[config.mk]
export PLATFORM = ihp-sg13g2
export DESIGN_NAME = mac_divider
export DESIGN_NICKNAME = d
export VERILOG_FILES = /design/src/rtl/mac_divider.sv
export SDC_FILE = /design/constraint.sdc
export NUM_CORES = 1
export LEC_CHECK = 0
export BUFFER_PORTS_ARGS = -buffer_cell sg13g2_buf_2
export CORE_ASPECT_RATIO = 2
export CORE_MARGIN = 20
export CORE_UTILIZATION = 60
export DETAILED_ROUTE_END_ITERATION = 8
export PLACE_DENSITY = 0.91
export SYNTH_ARGS = -nofsm -noshare
export SYNTH_HDL_FRONTEND = slang
export SYNTH_SLANG_ARGS = --single-unit
[constraint.sdc]
create_clock -name clk -period 3.7 [get_ports clk]
set_input_delay 0.37 -clock clk [delete_from_list [all_inputs] [get_ports clk]]
set_output_delay 0.37 -clock clk [all_outputs]
set_load 0.02 [all_outputs]
[src/rtl/mac_divider.sv]
// mac_divider: sequential restoring divider, MUL_WIDTH-bit dividend by a
// DATA_WIDTH-bit divisor, one quotient bit per clock, with valid/ready
// handshakes on both sides. Divide-by-zero and quotient overflow are
// resolved on the accepting edge without iterating.
// Optional build macro: MAC_DIVIDER_DISPLAY_EN prints each result as it
// becomes valid; behaviour and timing are unchanged either way.
// MUL_WIDTH is expected to equal 2*DATA_WIDTH.
module mac_divider #(
    parameter int DATA_WIDTH = 16,
    parameter int MUL_WIDTH  = 32
) (
    input  logic                  clk,
    input  logic                  rst,
    input  logic                  in_valid,
    output logic                  in_ready,
    input  logic [MUL_WIDTH-1:0]  dividend,
    input  logic [DATA_WIDTH-1:0] divisor,
    output logic                  out_valid,
    input  logic                  out_ready,
    output logic [DATA_WIDTH-1:0] quotient,
    output logic [DATA_WIDTH-1:0] remainder,
    output logic                  div_by_zero,
    output logic                  overflow
);

    localparam int CW = $clog2(DATA_WIDTH + 1);
    localparam logic [CW-1:0] LAST_CNT = CW'(DATA_WIDTH - 1);

    localparam logic [1:0] S_IDLE = 2'd0;
    localparam logic [1:0] S_CALC = 2'd1;
    localparam logic [1:0] S_DONE = 2'd2;

    logic [1:0]            state_q, state_d;
    logic [DATA_WIDTH-1:0] r_q, r_d;      // partial remainder; stays below the divisor
    logic [DATA_WIDTH-1:0] q_q, q_d;      // low dividend bits shifting out, quotient bits in
    logic [DATA_WIDTH-1:0] div_q, div_d;
    logic [CW-1:0]         cnt_q, cnt_d;
    logic [DATA_WIDTH-1:0] quo_q, quo_d;
    logic [DATA_WIDTH-1:0] rem_q, rem_d;
    logic                  dbz_q, dbz_d;
    logic                  ovf_q, ovf_d;

    logic [DATA_WIDTH-1:0] dvd_hi, dvd_lo;
    logic [DATA_WIDTH:0]   r_shift;       // R shifted left with the next dividend bit: one extra bit
    logic                  fits;

    assign dvd_hi = dividend[MUL_WIDTH-1:DATA_WIDTH];
    assign dvd_lo = dividend[DATA_WIDTH-1:0];

    assign in_ready    = (state_q == S_IDLE);
    assign out_valid   = (state_q == S_DONE);
    assign quotient    = quo_q;
    assign remainder   = rem_q;
    assign div_by_zero = dbz_q;
    assign overflow    = ovf_q;

    // Next-state and datapath: accept/classify in IDLE, one restoring step per CALC cycle.
    always_comb begin
        // NOTE: every signal gets its hold value first so no path leaves it unassigned (no latches).
        state_d = state_q;
        r_d     = r_q;
        q_d     = q_q;
        div_d   = div_q;
        cnt_d   = cnt_q;
        quo_d   = quo_q;
        rem_d   = rem_q;
        dbz_d   = dbz_q;
        ovf_d   = ovf_q;
        r_shift = {r_q, q_q[DATA_WIDTH-1]};
        fits    = (r_shift >= {1'b0, div_q});

        case (state_q)
            S_IDLE: begin
                if (in_valid) begin
                    div_d = divisor;
                    if (divisor == '0) begin
                        state_d = S_DONE;
                        dbz_d   = 1'b1;
                        ovf_d   = 1'b0;
                        quo_d   = '1;
                        rem_d   = dvd_lo;
                    end else if (dvd_hi >= divisor) begin
                        state_d = S_DONE;
                        dbz_d   = 1'b0;
                        ovf_d   = 1'b1;
                        quo_d   = '1;
                        rem_d   = '0;
                    end else begin
                        state_d = S_CALC;
                        r_d     = dvd_hi;
                        q_d     = dvd_lo;
                        cnt_d   = '0;
                        dbz_d   = 1'b0;
                        ovf_d   = 1'b0;
                    end
                end
            end
            S_CALC: begin
                // The difference always fits DATA_WIDTH bits because it is below the divisor.
                r_d   = fits ? (r_shift[DATA_WIDTH-1:0] - div_q) : r_shift[DATA_WIDTH-1:0];
                q_d   = {q_q[DATA_WIDTH-2:0], fits};
                cnt_d = cnt_q + 1'b1;
                if (cnt_q == LAST_CNT) begin
                    state_d = S_DONE;
                    quo_d   = q_d;
                    rem_d   = r_d;
                end
            end
            S_DONE: begin
                if (out_ready) begin
                    state_d = S_IDLE;
                end
            end
            default: state_d = S_IDLE;
        endcase
    end

    // State and datapath registers; reset aborts any operation in flight.
    always_ff @(posedge clk or negedge rst) begin
        // NOTE: sequential state uses non-blocking assignments so all flops update together.
        if (!rst) begin
            state_q <= S_IDLE;
            r_q     <= '0;
            q_q     <= '0;
            div_q   <= '0;
            cnt_q   <= '0;
            quo_q   <= '0;
            rem_q   <= '0;
            dbz_q   <= 1'b0;
            ovf_q   <= 1'b0;
        end else begin
            state_q <= state_d;
            r_q     <= r_d;
            q_q     <= q_d;
            div_q   <= div_d;
            cnt_q   <= cnt_d;
            quo_q   <= quo_d;
            rem_q   <= rem_d;
            dbz_q   <= dbz_d;
            ovf_q   <= ovf_d;
        end
    end

`ifdef MAC_DIVIDER_DISPLAY_EN
    logic [MUL_WIDTH-1:0] dividend_q;
    logic [MUL_WIDTH-1:0] disp_dividend;

    // Special cases finish on the accepting edge, before the dividend is registered.
    assign disp_dividend = (state_q == S_IDLE) ? dividend : dividend_q;

    // Keep the accepted dividend for the report printed when the result is ready.
    always_ff @(posedge clk or negedge rst) begin
        if (!rst) begin
            dividend_q <= '0;
        end else if (state_q == S_IDLE && in_valid) begin
            dividend_q <= dividend;
        end
    end

    // Report each result on the edge that enters DONE.
    always_ff @(posedge clk) begin
        if (rst && state_q != S_DONE && state_d == S_DONE) begin
            $display("mac_divider: dividend=%0d divisor=%0d quotient=%0d remainder=%0d div_by_zero=%0b overflow=%0b",
                     disp_dividend, div_d, quo_d, rem_d, dbz_d, ovf_d);
        end
    end
`endif

endmodule

==> flow_summary.yaml, run 1 <==
status:
  outcome: "finished with violations"
  failed_checks: "fanout limit"
worst_setup_path:
  path_class: "reg -> reg"
  worstPathMaxFanout: 8
  worstPathArrival_ns: 2.50
  worst_r2r_path_depth: 10
  end_kind: "register"
  cp.required_ns: 3.85
  start_kind: "register"
yosys:
  syn_area_um2: 9570
  syn_area_per_cell_um2: 15.3
  yosys.area.top_type: "dfrbpq_1"
  synth_cells: 627
  synthDistinctLibCells: 41
  synth_nets: 679
  synth-main-ff-cell: "dfrbpq_1"
  yosysTopAreaCellShare_pct: 45.6
  ys_seq_area_share_pct: 45.6
  synthTopCellsByArea: "dfrbpq_1 (46%), o21ai_1 (7.9%), nand2_1 (4.5%)"
  ys_ff_latch: 89
  ys_warn_count: 1
power_and_ir_drop:
  combPwrFrac_pct: 39.7
  swShare_pct: 34.0
  p_int_w: 0.00335
  p_leak_nw: 355
  powerDensity_nw_per_um2: 456
  ir_drop_v: 0.00394
  pwr-share-seq_pct: 41.8
  p_switching_w: 0.00172
  pwr-share-clk_pct: 18.6
cells_and_area:
  final_area_um2: 11100
  area_growth_pct: 16.2
  layout.nets: 798
  seq_area_um2: 4360
  fin_util_pct: 72.0
  diodes: 0
  multiInputGateArea_um2: 4510
  fill_cells: 673
  drive_above_1_share_pct: 16.1
routing:
  drc: 0
  wl_metal3_um: 8110
  wl_metal4_um: 2600
  ant_nets: 0
  first_pass_iters: 4
  metal2Wirelength_um: 11600
  routed_wl_um: 22300
  vias: 5230
  post_drt_wl_per_cell_um: 29.7
  via_per_inst: 6.96
  drt_iter0_drc: 466
sta:
  post-route-min-period_ns: 2.36
  worstMarginPinSlew_ns: 0.580
  drv_fanout: 1
  worst_slack_ns: 1.34
  hold_violations: 0
  slew_viol_final: 0
  slew_headroom_pct: 76.9
  final-setup-viol-count: 0
  skew_ns: 0.00321
  fmax_mhz: 425
  tns_ns: 0
  rsz0062_at_grt: "no"
  period_share_pct: 63.7
floorplanning:
  die_y_um: 219
  die_w_um: 129
  rows: 46
  ios: 88
  dieArea_um2: 28300
  taps: 0
  core-area_um2: 15400
  start_util_pct: 62.0
clock_tree:
  clockBufferDepth: 2
  cts.repair.resized: 0
  cts_root_buffer: "buf_8"
  numCtsBuffers: 17
  clk_pin_slew_ns: 0.03
  cts_hold_buf: 0
  cts_setup_buffers: 0
  clkSinkCount: 89
  cts_tree: "built"
  h-tree-depth: 4
  clock_latency_ns: 0.29
global_routing:
  grt.total_usage_pct: 11.0
  grt_antenna_before_repair: 0
  grt_pass1_wl_um: 34300
  first_global_vias: 4923
  grt_max_degree: 17
  grt-ovfl-total: 0
hold_path:
  min_path_type: "in -> reg"
  hold_depth: 3
placed_design:
  place_congestion: 0.560
  dpl-instance-area_um2: 10300
  port_buffers: 87
  place_ws_ns: 1.25
  hpwl_um: 17800
flow_run:
  timing.max_cap.violations: 0
-- metal layers --
layer   up-vias  part of all wire (%)  track usage, %
Metal1     2477                     -               -
Metal2     2403                    52            30.0
Metal4        2                    12            1.88
Metal5        -                 0.040               0
Metal3      348                    36            13.8
-- critical path, stage by stage (launching register included) --
cell      delay (ns)
dfrbpq_1        0.24
xor2_1          0.14
nor3_1          0.20
and2_1          0.14
o21ai_1         0.18
a221oi_1        0.49
nor2_2          0.17
buf_1           0.20
nand3b_1        0.17
xor2_1          0.13
a221oi_1        0.14
-- synth_stat cells (all sizes together), types with 6 or more instances --
library cell,n
mux2,15
nand3,8
a21o,8
dfrbpq,89
nor4,7
or3,7
nand2b,28
o21ai,83
buf,33
a22oi,34
or2,11
inv,62
nand4,6
a221oi,19
nor3,19
xnor2,18
and2,13
a21oi,37
nor2b,24
nor2,25
nand2,60
xor2,10
-- registers in the layout, summed over array words and instances (netlist names) --
signal,cells
cnt_q,5
div_by_zero,1
div_q,16
overflow,1
q_q,16
quotient,16
r_q,16
remainder,16
state_q,2
-- power groups by stage --
stage | sequential, W | combinational [W] | clock, W
detailed placement | 0.00212 | 0.00194 | 0
floorplan | 0.00211 | 0.00146 | 0
global placement | 0.00210 | 0.00185 | 0
CTS | 0.00211 | 0.00198 | 0.000953
finish | 0.00212 | 0.00201 | 0.000941
global route | 0.00215 | 0.00219 | 0.000984
-- stage by stage --
| stage | power [W] | hold WS [ns] | std cells |
|---|---|---|---|
| final | 0.00507 | 0.265 | 751 |
| after global routing | 0.00532 | 0.245 | 751 |
| after CTS | 0.00504 | 0.245 | 751 |
| after detailed placement | 0.00406 | 0.275 | 727 |
| after global placement | 0.00396 | 0.273 | 727 |
| after floorplan | 0.00356 | 0.263 | 627 |
-- kinds of logic after synthesis --
kind of cell,Yosys count,share of synthesized area [%]
AOI/OAI and AO/OA,181,19.3
xor gates and xnor gates,28,4.25
buffers and inverters,96,7.39
DFF,89,45.6
muxes,15,2.86
and+or+nand+nor,218,20.7
-- final cells by class --
class | instances | share of cell area, %
sequential | 89 | 39.2
inverter | 62 | 3.07
clock buffer | 17 | 6.74
multi-input combinational | 442 | 40.5
clock inverter | 7 | 0.343
timing repair buffer | 134 | 10.2
-- worst paths after layout --
path | start | to | slack, ns
setup / recovery | r_q[7] | r_q[2] | 1.34
hold / removal | divisor[0] | div_q[0] | 0.26
setup reg to reg | r_q[7] | r_q[2] | 1.34
hold reg to reg | quotient[8] | quotient[8] | 0.28
max in group asynchronous | rst | remainder[2] | 2.42
min in group asynchronous | rst | remainder[10] | 0.33
-- layout by cell type, fill, tap and decap left out, drive strengths merged, types with 6 or more instances in the layout --
master and n:
inv 69, and2 13, a221oi 19, a22oi 34, xor2 10, or2 11
mux2 15, nor2 25, nor2b 24, a21o 8, a21oi 37, dfrbpq 89
o21ai 83, nor4 7, buf 151, nand2 60, nand4 6, nand3 8
xnor2 18, or3 7, nor3 19, nand2b 28
Power figures use the tool's default switching activity.
==> run 2: changes to the inputs <==
--- a/config.mk
+++ b/config.mk
@@ -5,12 +5,13 @@
 export SDC_FILE = /design/constraint.sdc
 export NUM_CORES = 1
 export LEC_CHECK = 0
+export ABC_AREA = 1
 export BUFFER_PORTS_ARGS = -buffer_cell sg13g2_buf_2
 export CORE_ASPECT_RATIO = 2
 export CORE_MARGIN = 20
-export CORE_UTILIZATION = 60
+export CORE_UTILIZATION = 57
 export DETAILED_ROUTE_END_ITERATION = 8
-export PLACE_DENSITY = 0.91
+export PLACE_DENSITY = 0.88
 export SYNTH_ARGS = -nofsm -noshare
 export SYNTH_HDL_FRONTEND = slang
 export SYNTH_SLANG_ARGS = --single-unit
==> constraint.sdc (replaced) <==
create_clock -name clk -period 2.26 [get_ports clk]
set_input_delay 0.226 -clock clk [delete_from_list [all_inputs] [get_ports clk]]
set_output_delay 0.226 -clock clk [all_outputs]
set_load 0.02 [all_outputs]
==> run 2 against run 1 <==
Against the previous run: clock-buffer cell count is the same; total power grew 63%; the run still ends with fanout limit unresolved; sequential share of layout area grew 0.73 points; routed wire length shrank 5.4%; worst hold slack lost 0.11 ns.
==> flow_summary.yaml, run 2 <==
clock_tree:
  h-tree-depth: 4
  cts_root_buffer: "buf_8"
  cts_hold_buf: 0
  clkSinkCount: 89
  numCtsBuffers: 17
  clk_pin_slew_ns: 0.03
  cts_tree: "built"
  clockBufferDepth: 2
  clock_latency_ns: 0.30
power_and_ir_drop:
  combPwrFrac_pct: 39.0
  p_switching_w: 0.00279
  p_leak_nw: 355
  pwr-share-clk_pct: 18.9
  p_int_w: 0.00546
  powerDensity_nw_per_um2: 755
  pwr-share-seq_pct: 42.1
  ir_drop_v: 0.0266
  swShare_pct: 33.8
routing:
  first_pass_iters: 5
  drt_iter0_drc: 331
  via_per_inst: 6.37
  wl_metal3_um: 8140
  wl_metal4_um: 1730
  ant_nets: 0
  vias: 5093
  drc: 0
  routed_wl_um: 21100
  metal2Wirelength_um: 11100
  post_drt_wl_per_cell_um: 26.4
cells_and_area:
  fill_cells: 720
  finalNonFillerCells: 799
  fin_util_pct: 71.2
  layout.nets: 846
  diodes: 0
  final_area_um2: 10900
  area_growth_pct: 21.4
  final_common_cell: "nor2_1"
  drive_above_1_share_pct: 17.8
  final_cell_mix: "nor2_1 (140), buf_2 (94), o21ai_1 (87)"
sta:
  worst_slack_ns: 0.0679
  slew_headroom_pct: 88.9
  worstMarginPinSlew_ns: 0.278
  skew_ns: 0.00648
  hold_slack_ns: 0.153
  hold_violations: 0
  period_share_pct: 97.0
  final-setup-viol-count: 0
  fmax_mhz: 456
  post-route-min-period_ns: 2.19
  slew_viol_final: 0
  rsz0062_at_grt: "yes"
  drv_fanout: 1
flow_run:
  timing.max_cap.violations: 0
yosys:
  ys_warn_count: 1
  yosys.area.top_type: "dfrbpq_1"
  synthDistinctLibCells: 26
  syn_area_um2: 9010
  ys_seq_area_share_pct: 48.4
  syn_area_per_cell_um2: 13.9
  synth.most_common_cell: "nor2_1"
  yosysTopAreaCellShare_pct: 48.4
  ys_ff_latch: 89
  synth_cells: 647
  synthTopCellsByCount: "nor2_1 (143), dfrbpq_1 (89), o21ai_1 (87), nand2_1 (81), inv_1 (71)"
  synth_nets: 699
  synthTopCellsByArea: "dfrbpq_1 (48%), nor2_1 (12%), o21ai_1 (8.8%)"
  synth-main-ff-cell: "dfrbpq_1"
placed_design:
  hpwl_um: 16500
  place_ws_ns: 0.0373
  port_buffers: 87
  dpl-instance-area_um2: 10000
  place_congestion: 0.567
  dp_cells: 767
floorplanning:
  start_util_pct: 58.7
  dieArea_um2: 28100
  rows: 46
  ios: 88
  die_w_um: 129
  die_y_um: 218
  taps: 0
  core-area_um2: 15400
global_routing:
  first_global_vias: 4703
  grt_max_degree: 17
  grt-ovfl-total: 0
  grt_antenna_before_repair: 0
  grt_pass1_wl_um: 31800
  grt.total_usage_pct: 10.3
worst_setup_path:
  crit_top_cell: "nand2_2"
  cp.required_ns: 2.43
  worst-path-buf-inv: 2
  worstPathArrival_ns: 2.36
  start_kind: "register"
  crit_path_max_incr_delay_ns: 0.20
  crit_family: "simple AND/OR/NAND/NOR gates"
  cp_slowest_cell: "dfrbpq_2"
  worst-r2r-setup-slack_ns: 0.07
  path_class: "reg -> reg"
  worstPathMaxFanout: 8
  end_kind: "register"
status:
  outcome: "finished with violations"
  failed_checks: "fanout limit"
hold_path:
  min_path_type: "in -> async"
==> run 2: what timing repair did <==
action                                  CTS  global route
gates resized for setup                   0            14
setup buffers                             0             8
endpoints found under the setup margin    0            32
==> run 2: final timing paths <==
kind,from,cells past startpoint,end
max reg2reg,div_q[0],26,remainder[2]
min in group clk,out_ready,3,state_q[0]
max in group asynchronous,rst,4,remainder[13]
min reg2reg,q_q[9],2,q_q[9]
max,div_q[0],26,remainder[2]
min,rst,1,q_q[4]
==> run 2: worst register-to-register path: stages, from the launching register on <==
cell and delay, ns:
dfrbpq_2 0.20, inv_4 0.03, nor2_2 0.04, o21ai_1 0.14, nand2_2 0.07, nand2_2 0.05, nand2_2 0.06, nand3_1 0.06
nand3_1 0.11, nand2_2 0.06, nand2_2 0.05, nand2_2 0.04, nand3_1 0.09, nand2_2 0.06, nand2_2 0.05, nand2_2 0.04
nand2_2 0.06, nand2_2 0.04, nand3_1 0.09, nand2_2 0.05, nand3_1 0.11, nand2_2 0.09, nand2_2 0.11, buf_8 0.12
o21ai_1 0.14, nor2_1 0.07, nor2_1 0.07
==> run 2: final cells by class <==
cell class / count / area (um^2) / area share (%)
sequential: 89 / 4370 / 39.9
clock buffer: 17 / 749 / 6.85
timing repair buffer: 155 / 1360 / 12.4
clock inverter: 7 / 38.1 / 0.348
inverter: 73 / 408 / 3.73
multi-input combinational: 458 / 4020 / 36.7
==> run 2: logic make-up (layout without fill, tap and decap cells) <==
group                     Yosys count  after routing  share of synthesized area, %
AOI/OAI and AO/OA                 150            150                          16.0
DFF                                89             89                          48.4
buffers and inverters             100            252                          7.13
xor gates and xnor gates           21             21                          3.38
muxes                               1              1                         0.201
and+or+nand+nor                   286            286                          24.8
==> run 2: routing by layer <==
layer | GRT usage (%) | vias up | part of all wire, %
Metal1 | - | 2442 | -
Metal2 | 27.5 | 2347 | 53
Metal3 | 14.2 | 296 | 39
Metal4 | 0.711 | 8 | 8.2
Metal5 | 0 | - | 0.38
==> run 2: power by group through the flow <==
stage	Sequential, W	Clock [W]	Combinational (W)
global placement	0.00344	0	0.00288
global route	0.00353	0.00164	0.00352
detailed placement	0.00347	0	0.00300
finish	0.00348	0.00156	0.00322
floorplan	0.00350	0	0.00200
CTS	0.00346	0.00158	0.00305
==> run 2: per-stage QoR <==
step	setup TNS (ns)	power (W)
floorplan	0	0.00550
global placement	0	0.00633
detailed placement	0	0.00647
CTS	0	0.00808
global route	-1.67	0.00869
finish	0	0.00826
==> run 3: changes to the inputs <==
--- a/config.mk
+++ b/config.mk
@@ -11,6 +11,7 @@
 export CORE_MARGIN = 20
 export CORE_UTILIZATION = 57
 export DETAILED_ROUTE_END_ITERATION = 8
+export MAX_ROUTING_LAYER = Metal4
 export PLACE_DENSITY = 0.88
 export SYNTH_ARGS = -nofsm -noshare
 export SYNTH_HDL_FRONTEND = slang
==> run 3 against run 2 <==
Against the previous run: the run still ends with fanout limit unresolved; non-clock buffer count is 1 higher; clock power about the same; worst setup slack lost 0.014 ns; clock-buffer cell count did not move; routed wire length barely moved; first-iteration DRC count increased by 10%; largest cell class unchanged.
==> flow_summary.yaml, run 3 (synthesized netlist as in run 2, its figures left out) <==
routing:
  via_per_inst: 6.43
  ant_nets: 0
  post_drt_wl_per_cell_um: 26.4
  first_pass_iters: 4
  routed_wl_um: 21100
  drt_iter0_drc: 364
  vias: 5141
  drc: 0
power_and_ir_drop:
  swShare_pct: 33.9
  powerDensity_nw_per_um2: 756
  finalPower_w: 0.00827
  p_switching_w: 0.00280
  combPwrFrac_pct: 39.0
  ir_drop_v: 0.0273
  p_leak_nw: 355
  pwr-share-seq_pct: 42.1
  pwr-share-clk_pct: 18.9
  p_int_w: 0.00547
cells_and_area:
  final_common_cell: "nor2_1"
  diodes: 0
  area_growth_pct: 21.5
  fin_util_pct: 71.3
  final_cell_mix: "nor2_1 (140), buf_2 (94), o21ai_1 (87)"
  drive_above_1_share_pct: 17.8
  layout.nets: 847
global_routing:
  grt_antenna_before_repair: 0
  grt.total_usage_pct: 14.1
  first_global_vias: 4721
  grt_pass1_wl_um: 31900
  grt-ovfl-total: 0
  grt_max_degree: 17
worst_setup_path:
  cp.required_ns: 2.44
  crit_start: "div_q[0]"
  worstPathMaxFanout: 8
  worst-r2r-setup-slack_ns: 0.05
  r2r-end: "r_q[3]"
  path_class: "reg -> reg"
  crit_end: "r_q[3]"
  worst_r2r_path_depth: 26
  start_kind: "register"
  reg2reg_from: "div_q[0]"
  worstPathArrival_ns: 2.38
  end_kind: "register"
clock_tree:
  h-tree-depth: 4
  cts_hold_buf: 0
  clkSinkCount: 89
  clk_pin_slew_ns: 0.03
  cts_tree: "built"
  clock_latency_ns: 0.30
  cts_root_buffer: "buf_8"
  clockBufferDepth: 2
  numCtsBuffers: 17
sta:
  period_share_pct: 97.6
  slew_viol_final: 0
  slew_headroom_pct: 88.9
  post-route-min-period_ns: 2.21
  skew_ns: 0.00659
  worst_slack_ns: 0.0539
  worstMarginPinSlew_ns: 0.278
  rsz0062_at_grt: "yes"
  final-setup-viol-count: 0
  tns_ns: 0
  hold_slack_ns: 0.153
  hold_violations: 0
  drv_fanout: 1
  fmax_mhz: 453
floorplanning:
  die_w_um: 129
  rows: 46
  core-area_um2: 15400
  taps: 0
  ios: 88
  dieArea_um2: 28100
  start_util_pct: 58.7
  die_y_um: 218
placed_design:
  place_congestion: 0.708
  hpwl_um: 16500
  port_buffers: 87
  place_ws_ns: 0.0373
flow_run:
  timing.max_cap.violations: 0
status:
  failed_checks: "fanout limit"
  outcome: "finished with violations"
hold_path:
  min_path_type: "in -> async"
## run 3: power groups by stage
stage | Clock (W) | Sequential [W] | Combinational [W]
after floorplan | 0 | 0.00350 | 0.00200
after global placement | 0 | 0.00344 | 0.00288
after detailed placement | 0 | 0.00347 | 0.00300
after CTS | 0.00158 | 0.00346 | 0.00305
after global routing | 0.00164 | 0.00353 | 0.00353
final | 0.00156 | 0.00348 | 0.00323
## run 3: area by class of cell
cell class,count,area (um^2)
clock buffer,17,749
clock inverter,7,38.1
fill,717,4410
inverter,73,408
multi-input combinational,458,4020
sequential,89,4370
timing repair buffer,156,1370
## run 3: per-layer routing
layer	wire [um]	share of wire [%]	global-route usage, %	up-vias
Metal5	0	0	-	-
Metal1	-	-	-	2449
Metal3	8250	39	14.1	316
Metal4	1820	8.6	0.711	0
Metal2	11000	52	27.5	2376
## run 3: how the worst min path moves through the flow
stage / to / slack [ns] / cells past startpoint
4_1_cts: q_q[2] / 0.15 / 1
6_report: q_q[2] / 0.15 / 1
2_1_floorplan: cnt_q[4] / 0.27 / 2
5_1_grt: q_q[2] / 0.14 / 1
3_3_place_gp: cnt_q[4] / 0.28 / 2
3_5_place_dp: q_q[12] / 0.28 / 2
## run 3: per-stage QoR
| stage | instance area [um^2] | instances |
|---|---|---|
| 2_1_floorplan | 9010 | 647 |
| 3_5_place_dp | 10000 | 767 |
| 4_1_cts | 10800 | 791 |
| 6_report | 10900 | 800 |
| 5_1_grt | 10900 | 800 |
| 3_3_place_gp | 10000 | 767 |
## run 3: worst max-delay path, cell delays in order, from the launching register on
cell and delay [ns]:
dfrbpq_2 0.20, inv_4 0.03, nor2_2 0.04, o21ai_1 0.14, nand2_2 0.07, nand2_2 0.05, nand2_2 0.06, nand3_1 0.07
nand3_1 0.11, nand2_2 0.05, nand2_2 0.05, nand2_2 0.04, nand3_1 0.09, nand2_2 0.06, nand2_2 0.05, nand2_2 0.04
nand2_2 0.06, nand2_2 0.04, nand3_1 0.09, nand2_2 0.05, nand3_1 0.11, nand2_2 0.08, nand2_2 0.11, buf_8 0.12
o21ai_1 0.15, nor2_1 0.08, nor2_1 0.06
## run 3: timing repair
action / in CTS / in global routing
gates resized for setup: 0 / 14
setup endpoints to repair: 0 / 32
setup buffers: 0 / 9
